### src/rtl/ml_l3_ir_decoder.sv
// Nikon ML-L3 IR frame decoder: synchronizes and glitch-filters a demodulated IR
// receiver output, times each mark/space against tolerance windows and strobes shot or frame_err.
module ml_l3_ir_decoder #(
  parameter bit IR_ACTIVE_LOW = 1'b1,
  parameter int FILT_CYC      = 500,
  parameter int TOL_PCT       = 25,
  parameter int NOM_M1        = 100000,
  parameter int NOM_S1        = 1400000,
  parameter int NOM_M2        = 20000,
  parameter int NOM_S2        = 79000,
  parameter int NOM_M3        = 20000,
  parameter int NOM_S3        = 179000,
  parameter int NOM_M4        = 20000
) (
  input  logic       clk_50M,
  input  logic       rst,
  input  logic       ir_in,
  output logic       shot,
  output logic       frame_err,
  output logic [2:0] err_seg,
  output logic [7:0] frame_cnt,
  output logic       busy
);

  function automatic int max2(input int a, input int b);
    return (a > b) ? a : b;
  endfunction

  localparam int MIN_M1 = NOM_M1 - NOM_M1 * TOL_PCT / 100;
  localparam int MAX_M1 = NOM_M1 + NOM_M1 * TOL_PCT / 100;
  localparam int MIN_S1 = NOM_S1 - NOM_S1 * TOL_PCT / 100;
  localparam int MAX_S1 = NOM_S1 + NOM_S1 * TOL_PCT / 100;
  localparam int MIN_M2 = NOM_M2 - NOM_M2 * TOL_PCT / 100;
  localparam int MAX_M2 = NOM_M2 + NOM_M2 * TOL_PCT / 100;
  localparam int MIN_S2 = NOM_S2 - NOM_S2 * TOL_PCT / 100;
  localparam int MAX_S2 = NOM_S2 + NOM_S2 * TOL_PCT / 100;
  localparam int MIN_M3 = NOM_M3 - NOM_M3 * TOL_PCT / 100;
  localparam int MAX_M3 = NOM_M3 + NOM_M3 * TOL_PCT / 100;
  localparam int MIN_S3 = NOM_S3 - NOM_S3 * TOL_PCT / 100;
  localparam int MAX_S3 = NOM_S3 + NOM_S3 * TOL_PCT / 100;
  localparam int MIN_M4 = NOM_M4 - NOM_M4 * TOL_PCT / 100;
  localparam int MAX_M4 = NOM_M4 + NOM_M4 * TOL_PCT / 100;

  localparam int MAX_ALL = max2(max2(max2(MAX_M1, MAX_S1), max2(MAX_M2, MAX_S2)),
                                max2(max2(MAX_M3, MAX_S3), MAX_M4));
  // Counter must reach MAX+1 to detect a timeout, never below 21 bits.
  localparam int SEG_W = max2(21, $clog2(MAX_ALL + 2));
  localparam logic [SEG_W-1:0] SEG_SAT = '1;
  localparam int FC_W = max2(1, $clog2(FILT_CYC));

  // State encoding doubles as the segment index reported on err_seg.
  typedef enum logic [2:0] {
    ST_IDLE = 3'd0,
    ST_M1   = 3'd1,
    ST_S1   = 3'd2,
    ST_M2   = 3'd3,
    ST_S2   = 3'd4,
    ST_M3   = 3'd5,
    ST_S3   = 3'd6,
    ST_M4   = 3'd7
  } state_t;

  logic             r_sync1, r_sync2;
  logic             r_ir_f, r_ir_f_d;
  logic [FC_W-1:0]  r_filt_cnt;
  logic [SEG_W-1:0] r_seg_cnt;
  state_t           r_state;
  logic             r_shot, r_frame_err, r_busy;
  logic [2:0]       r_err_seg;
  logic [7:0]       r_frame_cnt;

  logic             w_mark, w_diff, w_flip, w_edge, w_rise, w_len_ok;
  logic [SEG_W-1:0] w_seg_min, w_seg_max;
  state_t           w_state_nxt;
  logic             w_shot_nxt, w_err_nxt;

  assign w_mark = IR_ACTIVE_LOW ? ~r_sync2 : r_sync2;
  assign w_diff = w_mark ^ r_ir_f;
  assign w_flip = w_diff && (r_filt_cnt == FC_W'(FILT_CYC - 1));
  assign w_edge = r_ir_f ^ r_ir_f_d;
  assign w_rise = r_ir_f & ~r_ir_f_d;

  // NOTE: sequential state uses non-blocking assignments so every flop samples pre-edge values.
  always_ff @(posedge clk_50M) begin
    if (rst) begin
      r_sync1    <= IR_ACTIVE_LOW;
      r_sync2    <= IR_ACTIVE_LOW;
      r_ir_f     <= 1'b0;
      r_ir_f_d   <= 1'b0;
      r_filt_cnt <= '0;
      r_seg_cnt  <= '0;
    end else begin
      r_sync1  <= ir_in;
      r_sync2  <= r_sync1;
      r_ir_f_d <= r_ir_f;
      if (!w_diff) begin
        r_filt_cnt <= '0;
      end else if (w_flip) begin
        r_filt_cnt <= '0;
        r_ir_f     <= ~r_ir_f;
      end else begin
        r_filt_cnt <= r_filt_cnt + FC_W'(1);
      end
      if (w_edge)
        r_seg_cnt <= SEG_W'(1);
      else if (r_seg_cnt != SEG_SAT)
        r_seg_cnt <= r_seg_cnt + SEG_W'(1);
    end
  end

  // NOTE: every always_comb output gets a default first so no path infers a latch.
  always_comb begin
    w_seg_min = '0;
    w_seg_max = SEG_SAT;
    case (r_state)
      ST_M1:   begin w_seg_min = SEG_W'(MIN_M1); w_seg_max = SEG_W'(MAX_M1); end
      ST_S1:   begin w_seg_min = SEG_W'(MIN_S1); w_seg_max = SEG_W'(MAX_S1); end
      ST_M2:   begin w_seg_min = SEG_W'(MIN_M2); w_seg_max = SEG_W'(MAX_M2); end
      ST_S2:   begin w_seg_min = SEG_W'(MIN_S2); w_seg_max = SEG_W'(MAX_S2); end
      ST_M3:   begin w_seg_min = SEG_W'(MIN_M3); w_seg_max = SEG_W'(MAX_M3); end
      ST_S3:   begin w_seg_min = SEG_W'(MIN_S3); w_seg_max = SEG_W'(MAX_S3); end
      ST_M4:   begin w_seg_min = SEG_W'(MIN_M4); w_seg_max = SEG_W'(MAX_M4); end
      default: ;
    endcase
  end

  assign w_len_ok = (r_seg_cnt >= w_seg_min) && (r_seg_cnt <= w_seg_max);

  always_comb begin
    w_state_nxt = r_state;
    w_shot_nxt  = 1'b0;
    w_err_nxt   = 1'b0;
    if (r_state == ST_IDLE) begin
      if (w_rise)
        w_state_nxt = ST_M1;
    end else if (w_edge) begin
      if (w_len_ok) begin
        w_shot_nxt  = (r_state == ST_M4);
        w_state_nxt = (r_state == ST_M4) ? ST_IDLE : state_t'(r_state + 3'd1);
      end else begin
        // A bad space ends on a rising edge, which is itself a fresh M1 start.
        w_err_nxt   = 1'b1;
        w_state_nxt = w_rise ? ST_M1 : ST_IDLE;
      end
    end else if (r_seg_cnt > w_seg_max) begin
      w_err_nxt   = 1'b1;
      w_state_nxt = ST_IDLE;
    end
  end

  always_ff @(posedge clk_50M) begin
    if (rst) begin
      r_state     <= ST_IDLE;
      r_shot      <= 1'b0;
      r_frame_err <= 1'b0;
      r_err_seg   <= 3'd0;
      r_frame_cnt <= 8'd0;
      r_busy      <= 1'b0;
    end else begin
      r_state     <= w_state_nxt;
      r_shot      <= w_shot_nxt;
      r_frame_err <= w_err_nxt;
      r_busy      <= (w_state_nxt != ST_IDLE);
      if (w_err_nxt)
        r_err_seg <= r_state;
      if (w_shot_nxt)
        r_frame_cnt <= r_frame_cnt + 8'd1;
    end
  end

  assign shot      = r_shot;
  assign frame_err = r_frame_err;
  assign err_seg   = r_err_seg;
  assign frame_cnt = r_frame_cnt;
  assign busy      = r_busy;

endmodule

### config.mk
export PLATFORM = asap7
export DESIGN_NAME = ml_l3_ir_decoder
export DESIGN_NICKNAME = d
export VERILOG_FILES = /design/src/rtl/ml_l3_ir_decoder.sv
export SDC_FILE = /design/constraint.sdc
export NUM_CORES = 1
export LEC_CHECK = 0
export ABC_AREA = 1
export BUFFER_PORTS_ARGS = -buffer_cell BUFx2_ASAP7_75t_R
export CAP_MARGIN = 20
export CORE_ASPECT_RATIO = 1.1
export CORE_UTILIZATION = 35
export CORNER = BC
export CTS_CLUSTER_DIAMETER = 20
export CTS_CLUSTER_SIZE = 16
export DETAILED_ROUTE_END_ITERATION = 12
export PLACE_DENSITY_LB_ADDON = 0.08
export SYNTH_ARGS = -nofsm -noshare
export SYNTH_HDL_FRONTEND = slang
export SYNTH_SLANG_ARGS = --single-unit
### constraint.sdc
# times in ps, capacitances in fF
create_clock -name clk_50M -period 360 [get_ports clk_50M]
set_clock_uncertainty 15 [all_clocks]
set_input_delay 36 -clock clk_50M [delete_from_list [all_inputs] [get_ports clk_50M]]
set_output_delay 36 -clock clk_50M [all_outputs]
set_load 1 [all_outputs]
* Word-level counts from Yosys, hierarchy flattened
Cells that the tools add are included.
** Operators by class
- $add $sub $neg :: 4
- Multipliers :: 0
- Div/mod/pow operators :: 0
- $lt $le $gt $ge :: 3
- Equal/unequal tests :: 9
- Shift operators :: 0
- Mux-type cells :: 18
- Bitwise logic cells :: 7
- Reduce and logical (&&, ||, !) cells :: 9
** Operators by type and width (count)
- 21-bit case mux with 5 select lines :: 2
- 21-bit by 1-bit adder with 21-bit output (second input constant) :: 1
- 21-bit >= comparator :: 1
- 21-bit greater-than comparator :: 1
- 21-bit <= comparator :: 1
- 21-bit inequality test (second input constant) :: 1
- 3-bit 2-to-1 mux :: 6
- 3-bit == test (second input constant) :: 4
- 1-bit 2-to-1 mux :: 10
- 9-bit by 1-bit adder with 9-bit output (second input constant) :: 1
- 9-bit == test (second input constant) :: 1
- 8-bit by 1-bit adder with 8-bit output (second input constant) :: 1
- 3-bit by 2-bit == test with 1-bit output (second input constant) :: 2
- 3-bit OR reduction :: 2
- 1-bit NOT :: 4
- 3-bit by 1-bit adder with 3-bit output (second input constant) :: 1
- 3-bit by 1-bit == test with 1-bit output (second input constant) :: 1
- 3-bit zero test :: 1
- 3-bit nonzero test :: 1
- 1-bit logical AND :: 2
- 2-bit AND reduction :: 1
- 2-bit nonzero test :: 1
- 2-bit OR reduction :: 1
- 1-bit XOR :: 2
- 1-bit AND :: 1
** Storage, ports and cells
- Register bits after elaboration :: 51
- Latch bits :: 0
- Bits in writable memories :: 0
- ROM bits :: 0
- Input bits :: 3
- Output and inout bits :: 14
- Memories kept :: 0

* Logic depth before layout (Yosys ltp)
Gate-level depths: netlist (run 1).
- Depth in word-level cells :: 9
- Depth in mapped cells :: 17

* Worst setup path before layout (run 1)
Ideal clock, no wire load.
- Path type :: register -> register
- Start :: register r_state[1]
- End :: register r_frame_cnt[0] (netlist: frame_cnt[0])
- Data arrival time :: 283.5 ps
- Data required time :: 329.6 ps
- Setup slack :: 46.0 ps
- Cell stages (with the launch flop) :: 16
- Buffers on the path :: 1
- Period minus slack after synthesis :: 314.0 ps
- Cell sequence :: DFFHQNx1 > BUFx12f > INVx11 > OAI21x1 > XOR2x2 > NOR2x2 > NAND3x2 > NOR2x2 > NAND2x1 > OAI21x1 > OAI21x1 > NAND3x2 > INVx6 > NAND2x2 > AND2x4 > NOR2x2
** On the way
- Longest elaborated chain between the ends :: 8
** RTL lines
- from (decl) :: line 67 : state_t r_state;
- from (signal assigned) :: line 160 : r_state <= w_state_nxt;
- 3-bit == test (tied with other cells) :: line 115, 138
- 3-bit OR reduction (no line)
- 21-bit case mux with 5 select lines :: line 115 : case (r_state)
- 21-bit >= comparator / 21-bit <= comparator (equally long branches) :: line 127 : assign w_len_ok = (r_seg_cnt >= w_seg_min) && (r_seg_cnt <= w_seg_max);
- 1-bit logical AND :: line 127
- 1-bit 2-to-1 mux :: line 137 : if (w_len_ok) begin
- 1-bit 2-to-1 mux :: line 136 : end else if (w_edge) begin
- 1-bit 2-to-1 mux * :: line 133 : if (r_state == ST_IDLE) begin
- to (signal assigned) :: line 167 : r_frame_cnt <= r_frame_cnt + 8'd1;
- to (decl) :: line 70 : logic [7:0] r_frame_cnt;
Every way passes the cells marked *; elsewhere a longest branch is shown, timed or not.
A chain may end at the register's enable or synchronous reset.

* Worst setup path after layout (run 1)
- Start :: register r_state[2]
- End :: register r_frame_cnt[3] (netlist: frame_cnt[3])
The elaborated chain is that of the path after synthesis.

==> flow_summary.toml, run 1 <==
[drt]
first_iter_violations = 48
drt_wl_total_um = 1240
via_count = 4021
drt-m2-wl_um = 488
firstDrtPassIters = 2
wl_m3_um = 679
antenna_left = 0
drc_errors = 0
avgViaCountPerCell = 6.27
wl_m4_um = 38
wl_per_cell_um = 1.93

[power]
p_per_area_nw_per_um2 = 5070
power_leakage_nw = 46.2
power_uw = 340
peakVddDrop_uv = 1750

[placement]
dp_hpwl_um = 1030
dp.cells = 628
io_buffers = 16
gp_congestion = 0.560
pre_cts_ws_ps = 15.2

[sta]
slew_headroom = 0.722
hold_violations = 0
timing.fmax_ghz = 2.88
period_minus_slack_ps = 348
setup_viol = 0
rsz0062_at_grt = "false"
fin_tns_setup_ps = 0
slew_violations = 0
period_share = 0.965
layout_setup_ws_ps = 12.4
tightest_slew_ps = 88.9

[synthesis]
synthTopCellsByArea = "DFFHQNx1, NAND2x1, XOR2x2, AOI21x1, OAI21x1"
syn-instance-count = 519
ys_ff_latch = 51
syn_area_um2 = 63.0
ys_types = 39
syn_nets = 522
ys_seq_area_frac = 0.236
yosysWarningCount = 1
synth_top_area_share = 0.236
yosys.area.top_type = "DFFHQNx1"
syn_avg_cell_area_um2 = 0.121

[clocking]
worstSkewPairLatency_ps = 46
cts_buffer_depth = 2
numCtsBuffers = 5
cts_tree = "built"
cts_resized = 0
cts-root-buf = "BUFx4"
clkSinkCount = 51
clk_pin_slew_ps = 21
ctsHtreeMaxLevel = 2

[floorplan]
die-area_um2 = 238
dieHeight_um = 16.1
rows = 51
pin_count = 17
fp.dieW_um = 14.8
coreArea_um2 = 175
start_util = 0.359

[worst_setup_path]
critPathArrivalTime_ps = 367
crit_type = "register to register"
cpPeakStageDelay_ps = 40
ff2ff_setup_slack_ps = 12
path_cells = "BUFx6f -> INVx4 -> NAND2x2 -> NOR2x2 -> NOR2x1 -> NAND2x1 -> AOI21x1 -> NAND3x1 -> NOR2x1 -> AOI21x1 -> NAND2x2 -> NAND3x2 -> INVx6 -> NAND2x1 -> NAND2x1 -> AOI21x1"
endpoint_kind = "register"
start_kind = "register"
required_ps = 379
critPathMaxFanout = 18
crit_path_top_delay_cell = "DFFHQNx1"

[hold_path]
min_path_type = "input port to register"

[finish]
n_antenna_cell = 0
final_common_cell = "INVx1"
layout_common_cells = "INVx1, NAND2x1, DFFHQNx1, NOR2x1, AOI21x1"
post_route_cells_drive_above_1_share = 0.284
fin_nets = 541
synthToLayoutAreaGrowth_pct = 6.13
final_core_util = 0.381
fin_cells = 641

[status]
status = "finished clean"

[global_route]
grt_first_pass_wirelength_um = 1960
grt_remaining_overflow = 0
grt_use_total = 0.0664
grt_max_degree = 20
first_global_vias = 3855

[job]
drv_cap = 0
[critical path: cells and delay by family, from the launching register on]
family / cells / cell delay (ps)
AOI/OAI and AO/OA: 3 / 39
buffers and inverters: 3 / 54
and+or+nand+nor: 10 / 175
DFF: 1 / 40
[area by class of cell]
type | count | area, um^2
Inverter | 83 | 3.92
Tap cell | 102 | 2.97
Fill cell | 918 | 109
Multi-Input combinational cell | 369 | 42.1
Sequential cell | 51 | 14.9
Clock buffer | 6 | 0.583
Timing Repair Buffer | 28 | 2.35
Clock inverter | 2 | 0.146
[registers in the layout, summed over array words and instances (netlist names)]
register,flops
shot,1
frame_err,1
r_state,3
r_ir_f_d,1
r_seg_cnt,21
r_ir_f,1
r_filt_cnt,9
r_sync1,1
busy,1
frame_cnt,8
err_seg,3
r_sync2,1
[per-layer routing]
metal / track usage / vias to the layer above / part of all wire
M7: 0 / - / 0
M6: 0 / 0 / 0
M5: 0.0179 / 0 / 0.025
M4: 0.0139 / 26 / 0.031
M3: 0.147 / 96 / 0.55
M2: 0.140 / 2218 / 0.39
M1: - / 1681 / -
[repair_timing]
| item | CTS | global route |
|---|---|---|
| setup endpoints to repair | 0 | 7 |
| endpoints found under the hold margin | 10 | 0 |
| hold buffers | 3 | 0 |
| setup buffers | 0 | 1 |
[kinds of logic after synthesis]
group / synth area share
AND/OR/NAND/NOR: 0.343
AO/OA/AOI/OAI: 0.215
buffers and inverters: 0.0983
flip-flops: 0.236
XOR/XNOR: 0.102
adder cells (fa/ha/maj): 0.00624
[per-stage QoR]
stage          area, um^2  hold WS (ps)
6_report             66.9          9.35
5_1_grt              66.9          8.61
2_1_floorplan        63.0          15.4
3_3_place_gp         65.8          15.6
3_5_place_dp         65.8          16.4
4_1_cts              66.7          9.00
[path summary, 6_finish.rpt]
check / cells after the start / start / endpoint
hold / removal: 3 / rst / frame_cnt[1]$_SDFFE_PP0P_
setup reg to reg: 16 / r_state[2]$_SDFF_PP0_ / frame_cnt[3]$_SDFFE_PP0P_
hold reg to reg: 1 / r_sync1$_SDFF_PP1_ / r_sync2$_SDFF_PP1_
setup / recovery: 16 / r_state[2]$_SDFF_PP0_ / frame_cnt[3]$_SDFFE_PP0P_
[report_power, final]
part           total (mW)  switching (mW)  internal [mW]
Combinational      0.0123         0.00820        0.00407
Clock               0.112          0.0720         0.0401
Sequential          0.215         0.00175          0.213
[Yosys cell counts, drive strengths merged]
library cell and count:
OA211 1, AO21 17, OR5 1, AOI22 3, DFFHQN 51, INV 83, NOR2 56, AOI211 1
NAND2 72, MAJ 3, BUF 17, XOR2 36, AOI21 38, OR4 2, AND5 1, OR2 3
OR3 3, AND2 24, AND3 15, AO32 1, OAI21 35, XNOR2 4, NAND3 19, NOR3 8
OAI22 4, OA21 21
Power figures use the tool's default switching activity.
==> inputs of run 2 (changes only) <==
--- a/config.mk
+++ b/config.mk
@@ -15,6 +15,7 @@
 export CTS_CLUSTER_SIZE = 16
 export DETAILED_ROUTE_END_ITERATION = 12
 export PLACE_DENSITY_LB_ADDON = 0.08
+export REMOVE_ABC_BUFFERS = 1
 export SYNTH_ARGS = -nofsm -noshare
 export SYNTH_HDL_FRONTEND = slang
 export SYNTH_SLANG_ARGS = --single-unit
==> run 2 against run 1 <==
  * Critical endpoint is now frame_cnt[2]$_SDFFE_PP0P_
  * Sequential share of layout area is essentially flat
  * Largest power group unchanged
  * Clock power grew 13%
  * Power grew 4.0%
==> flow_summary.toml, run 2 (synthesis gave the netlist of run 1 again) <==
[finish]
largest_reg_flops = 21
fillCellCount = 906
regMostFlops = "r_seg_cnt"
fin_nets = 537
multi_input_area_um2 = 42.0
seq_area_um2 = 14.9
layout_common_cells = "INVx1, NAND2x1, DFFHQNx1, NOR2x1, AOI21x1"
final_core_util = 0.381
synthToLayoutAreaGrowth_pct = 6.11
post_route_cells_drive_above_1_share = 0.280
n_antenna_cell = 0
fin_cells = 637
final_common_cell = "INVx1"

[power]
peakVddDrop_uv = 1930
switching_share = 0.265
power_uw = 353
p_switching_uw = 93.6
seqPwrFrac = 0.609
p_per_area_nw_per_um2 = 5280
p_int_uw = 260
power_leakage_nw = 45.8
clockPowerShare = 0.356
p_comb_frac = 0.035

[sta]
hold_violations = 0
timing.fmax_ghz = 2.90
period_share = 0.959
slew_headroom = 0.704
period_minus_slack_ps = 345
setup_viol = 0
slew_violations = 0
tightest_slew_ps = 94.7
rsz0062_at_grt = "false"

[clocking]
ctsHtreeMaxLevel = 2
clkSinkCount = 51
cts_tree = "built"
cts_resized = 0
worstSkewPairLatency_ps = 48
cts-root-buf = "BUFx4"
clk_pin_slew_ps = 26
numCtsBuffers = 5
cts_buffer_depth = 2

[floorplan]
pin_count = 17
fp.dieW_um = 14.8
die-area_um2 = 238
dieHeight_um = 16.1
start_util = 0.359
rows = 51
coreArea_um2 = 175

[global_route]
grt_first_pass_wirelength_um = 1900
grt_max_degree = 20
first_global_vias = 3783
grt_use_total = 0.0630
grt_remaining_overflow = 0

[placement]
dp_hpwl_um = 972
dp.cells = 626
gp_congestion = 0.553
io_buffers = 16

[worst_setup_path]
start_kind = "register"
critPathArrivalTime_ps = 366
cp.buffers_inverters = 3
ff2ff_setup_slack_ps = 15
crit_path_top_delay_cell = "DFFHQNx1"
critPathMaxFanout = 15
cpPeakStageDelay_ps = 41
endpoint_kind = "register"
crit_top_cell = "NAND2x1"
crit_type = "register to register"
crit_family = "simple AND/OR/NAND/NOR gates"
path_cells = "BUFx6f -> INVx3 -> NOR2x2 -> NAND2x1 -> NAND2x1 -> NAND2x1 -> NOR3x1 -> NAND2x1 -> NOR2x1 -> AOI21x1 -> NAND2x2 -> NAND3x2 -> INVx6 -> NAND2x2 -> NAND2x1 -> AOI21x1"
required_ps = 381

[hold_path]
min_path_type = "input port to register"

[drt]
drt_wl_total_um = 1160
wl_per_cell_um = 1.82
avgViaCountPerCell = 6.20
drc_errors = 0
firstDrtPassIters = 2
antenna_left = 0
via_count = 3949
wl_m4_um = 36
first_iter_violations = 53
wl_m3_um = 582
drt-m2-wl_um = 508

[job]
drv_cap = 0

[status]
status = "finished clean"
run 2: cell count changes in the layout (fill, tap and decap cells not counted):
cell / before / now
NAND2x1: 67 / 66
INVx3: 3 / 1
CKINVDCx6p67: 0 / 1
BUFx2: 20 / 19
INVx5: 0 / 2
BUFx3: 6 / 3
run 2: stage by stage:
stage	worst slack, ps	TNS (ps)	hold WS, ps	cell area, um^2
finish	14.6	0	8.43	66.9
global route	0.850	0	5.01	66.9
CTS	19.0	0	7.16	66.9
detailed placement	18.4	0	16.1	65.6
global placement	18.6	0	15.6	65.6
floorplan	-28.3	-264	15.4	60.8
run 2: timing repair:
| action | CTS | global route |
|---|---|---|
| setup buffers | 0 | 0 |
| hold buffers | 3 | 0 |
| hold endpoints to repair | 10 | 0 |
run 2: final timing paths:
check	start	to	cells past startpoint
hold / removal	ir_in	r_sync1$_SDFF_PP1_	4
setup reg to reg	r_state[0]$_SDFF_PP0_	frame_cnt[2]$_SDFFE_PP0P_	16
hold reg to reg	r_sync1$_SDFF_PP1_	r_sync2$_SDFF_PP1_	1
setup / recovery	r_state[0]$_SDFF_PP0_	frame_cnt[2]$_SDFFE_PP0P_	16
run 2: power groups by stage:
stage	Combinational [mW]	Clock, mW	Sequential, mW
floorplan	0.00872	0	0.224
global placement	0.0119	0	0.224
detailed placement	0.0118	0	0.224
CTS	0.0125	0.129	0.215
global route	0.0131	0.135	0.215
finish	0.0124	0.126	0.215
run 2: final cells by class:
class | instances | area share
clock buffer | 5 | 0.00763
clock inverter | 3 | 0.00828
inverter | 83 | 0.0586
multi-input combinational | 368 | 0.628
sequential | 51 | 0.222
tap | 102 | 0.0445
timing repair buffer | 25 | 0.0312
run 2: worst register-to-register path, stage by stage, from the launching register on:
cell	delay [ps]
DFFHQNx1	41
BUFx6f	22
INVx3	25
NOR2x2	16
NAND2x1	22
NAND2x1	17
NAND2x1	20
NOR3x1	17
NAND2x1	14
NOR2x1	10
AOI21x1	13
NAND2x2	11
NAND3x2	25
INVx6	15
NAND2x2	28
NAND2x1	12
AOI21x1	10
run 2: per-layer routing:
layer,part of all wire,GRT usage,vias up
M7,0,0,-
M6,0,0,0
M5,0.028,0.0183,0
M4,0.031,0.0136,29
M3,0.50,0.126,78
M2,0.44,0.148,2170
M1,-,-,1672
==> inputs of run 3 (changes only) <==
--- a/config.mk
+++ b/config.mk
@@ -5,7 +5,6 @@
 export SDC_FILE = /design/constraint.sdc
 export NUM_CORES = 1
 export LEC_CHECK = 0
-export ABC_AREA = 1
 export BUFFER_PORTS_ARGS = -buffer_cell BUFx2_ASAP7_75t_R
 export CAP_MARGIN = 20
 export CORE_ASPECT_RATIO = 1.1
==> run 3 against run 2 <==
  * Combinational power increased by 24%
  * Worst hold slack lost 7.2 ps
  * Worst setup slack gained 12 ps
  * Core utilization grew 0.14 points
  * Routed wire length rose by 3.3%
  * Largest power group unchanged
  * Die area fell by 11%
  * First-iteration DRC count rose by 81%
  * Area after synthesis shrank 12%
  * Synthesized cell count decreased by 9.8%
  * Highest routed layer unchanged
  * Power rose by 10%
  * Critical endpoint is now busy$_SDFF_PP0_
  * Sequential power about the same
  * Via count rose by 4.9%
==> flow_summary.toml, run 3 <==
[synthesis]
ys_seq_area_frac = 0.269
ys_types = 45
syn_area_um2 = 55.3
yosysWarningCount = 1
synthTopCellsByCount = "DFFHQNx1, INVx1, AND3x1"
syn_avg_cell_area_um2 = 0.118
synthTopCellsByArea = "DFFHQNx1, AND3x1, AO21x1, AND2x2, OR3x1"
syn-instance-count = 468
synth_top_area_share = 0.269
yosys.area.top_type = "DFFHQNx1"
synthFlopType = "DFFHQNx1"
synth.most_common_cell = "DFFHQNx1"
ys_ff_latch = 51
async_flop_share = 0

[sta]
period_share = 0.926
tightest_slew_ps = 83.2
setup_viol = 0
rsz0062_at_grt = "false"
timing.fmax_ghz = 3.00
hold_violations = 0
period_minus_slack_ps = 333
slew_violations = 0
slew_headroom = 0.740

[worst_setup_path]
critPathArrivalTime_ps = 359
critPathMaxFanout = 44
crit_path_top_delay_cell = "DFFHQNx1"
cp_num_cells = 11
crit_family = "compound AO/OA/AOI/OAI gates"
crit_type = "register to register"
required_ps = 386
r2r-end = "busy$_SDFF_PP0_"
reg2reg_depth = 11
cpPeakStageDelay_ps = 42
endpoint = "busy$_SDFF_PP0_"
start_kind = "register"
cp.buffers_inverters = 2
r2r-start = "r_state[0]$_SDFF_PP0_"
ff2ff_setup_slack_ps = 27
critPathLaunch = "r_state[0]$_SDFF_PP0_"
endpoint_kind = "register"
path_cells = "BUFx6f -> INVx5 -> AO21x2 -> AOI22x1 -> AOI21x1 -> AO33x2 -> AO21x1 -> AO21x2 -> AOI22x1 -> AND4x1 -> OR3x1"

[drt]
drt_wl_total_um = 1200
drc_errors = 0
drt-m2-wl_um = 500
wl_m3_um = 615
via_count = 4141
antenna_left = 0
wl_m4_um = 58
firstDrtPassIters = 3
first_iter_violations = 96
wl_per_cell_um = 2.10
avgViaCountPerCell = 7.25

[finish]
post_route_cells_drive_above_1_share = 0.347
design_area_um2 = 59.2
layout_common_cells = "DFFHQNx1, INVx1, AND3x1, AO21x1, AND2x2"
largest_reg_flops = 21
fin_nets = 477
final_common_cell = "DFFHQNx1"
n_antenna_cell = 0
fillCellCount = 819
synthToLayoutAreaGrowth_pct = 6.96
final_core_util = 0.383
regMostFlops = "r_seg_cnt"

[clocking]
worstSkewPairLatency_ps = 47
clk_pin_slew_ps = 25
cts_buffer_depth = 2
numCtsBuffers = 5
cts-root-buf = "BUFx4"
cts_setup_buffers = 0
cts_resized = 0
ctsHtreeMaxLevel = 2
clkSinkCount = 51
cts_tree = "built"

[power]
peakVddDrop_uv = 1940
p_per_area_nw_per_um2 = 6570
power_leakage_nw = 41.9

[global_route]
grt_use_total = 0.0696
grt_remaining_overflow = 0
grt_max_degree = 45
grt_first_pass_wirelength_um = 1880
first_global_vias = 3813

[floorplan]
fp.dieW_um = 14.0
start_util = 0.358
dieHeight_um = 15.2
die-area_um2 = 212
coreArea_um2 = 155
rows = 48
pin_count = 17

[job]
drv_cap = 0

[placement]
dp_hpwl_um = 840
io_buffers = 16
placed_cell_area_um2 = 57.5
gp_congestion = 0.559

[hold_path]
min_path_type = "input port to register"

[status]
status = "finished clean"
==> run 3: final cells by class <==
class / instances / area [um^2] / share of cell area
clock buffers: 6 / 0.948 / 0.0160
clock inverters: 2 / 0.394 / 0.00665
inverters: 43 / 2.00 / 0.0338
multi-input cells: 337 / 35.1 / 0.594
flip-flops and latches: 51 / 14.9 / 0.251
well taps: 96 / 2.80 / 0.0473
repair buffers: 36 / 3.02 / 0.0510
==> run 3: power breakdown <==
part	switching (mW)	internal, mW	leakage [nW]
sequential	0.00214	0.214	8.34
clock	0.0828	0.0749	0.980
combinational	0.00788	0.00744	32.6
total	0.0928	0.296	41.9
==> run 3: timing repair <==
item | 4_1_cts | 5_1_grt
setup endpoints to repair | 0 | 0
endpoints found under the hold margin | 6 | 0
hold buffers | 5 | 0
==> run 3: worst min path at each step <==
stage	from	endpoint	slack [ps]	depth (start not counted)
6_report	rst	r_seg_cnt[0]$_SDFFE_PP0P_	1	3
5_1_grt	rst	r_seg_cnt[0]$_SDFFE_PP0P_	0.8	3
4_1_cts	rst	r_seg_cnt[0]$_SDFFE_PP0P_	0.1	3
3_5_place_dp	r_sync1$_SDFF_PP1_	r_sync2$_SDFF_PP1_	16	1
3_3_place_gp	r_sync1$_SDFF_PP1_	r_sync2$_SDFF_PP1_	17	1
2_1_floorplan	r_sync1$_SDFF_PP1_	r_sync2$_SDFF_PP1_	15	1
==> run 3: worst register-to-register path, stage delays in order, from the launching register on <==
cell and delay [ps]:
DFFHQNx1 42, BUFx6f 27, INVx5 29, AO21x2 33
AOI22x1 22, AOI21x1 12, AO33x2 29, AO21x1 16
AO21x2 24, AOI22x1 33, AND4x1 32, OR3x1 14
==> run 3: per-stage QoR <==
step | cells | power (mW) | setup WS [ps] | hold WS, ps | TNS [ps]
after floorplan | 431 | 0.236 | -41.4 | 15.4 | -272
after global placement | 558 | 0.239 | 31.1 | 16.8 | 0
after detailed placement | 558 | 0.239 | 26.6 | 16.0 | 0
after CTS | 571 | 0.392 | 31.3 | 0.113 | 0
after global routing | 571 | 0.399 | 18.5 | 0.814 | 0
final | 571 | 0.389 | 26.8 | 1.26 | 0
==> run 3: layer usage <==
metal / up-vias / part of all wire / GRT usage
M3: 153 / 0.51 / 0.150
M2: 2316 / 0.42 / 0.153
M4: 19 / 0.048 / 0.0152
M6: 0 / 0 / 0
M7: - / 0 / 0
M1: 1653 / - / -
M5: 0 / 0.019 / 0.0169
==> run 3: kinds of logic (layout without fill, tap and decap cells) <==
family	count (synthesis)	in the layout	share of synthesized area
AO/OA/AOI/OAI	122	122	0.260
adder cells (fa/ha/maj)	2	2	0.00474
buffers and inverters	80	87	0.0959
flip-flops	51	51	0.269
AND/OR/NAND/NOR	201	201	0.336
XOR/XNOR	12	12	0.0348
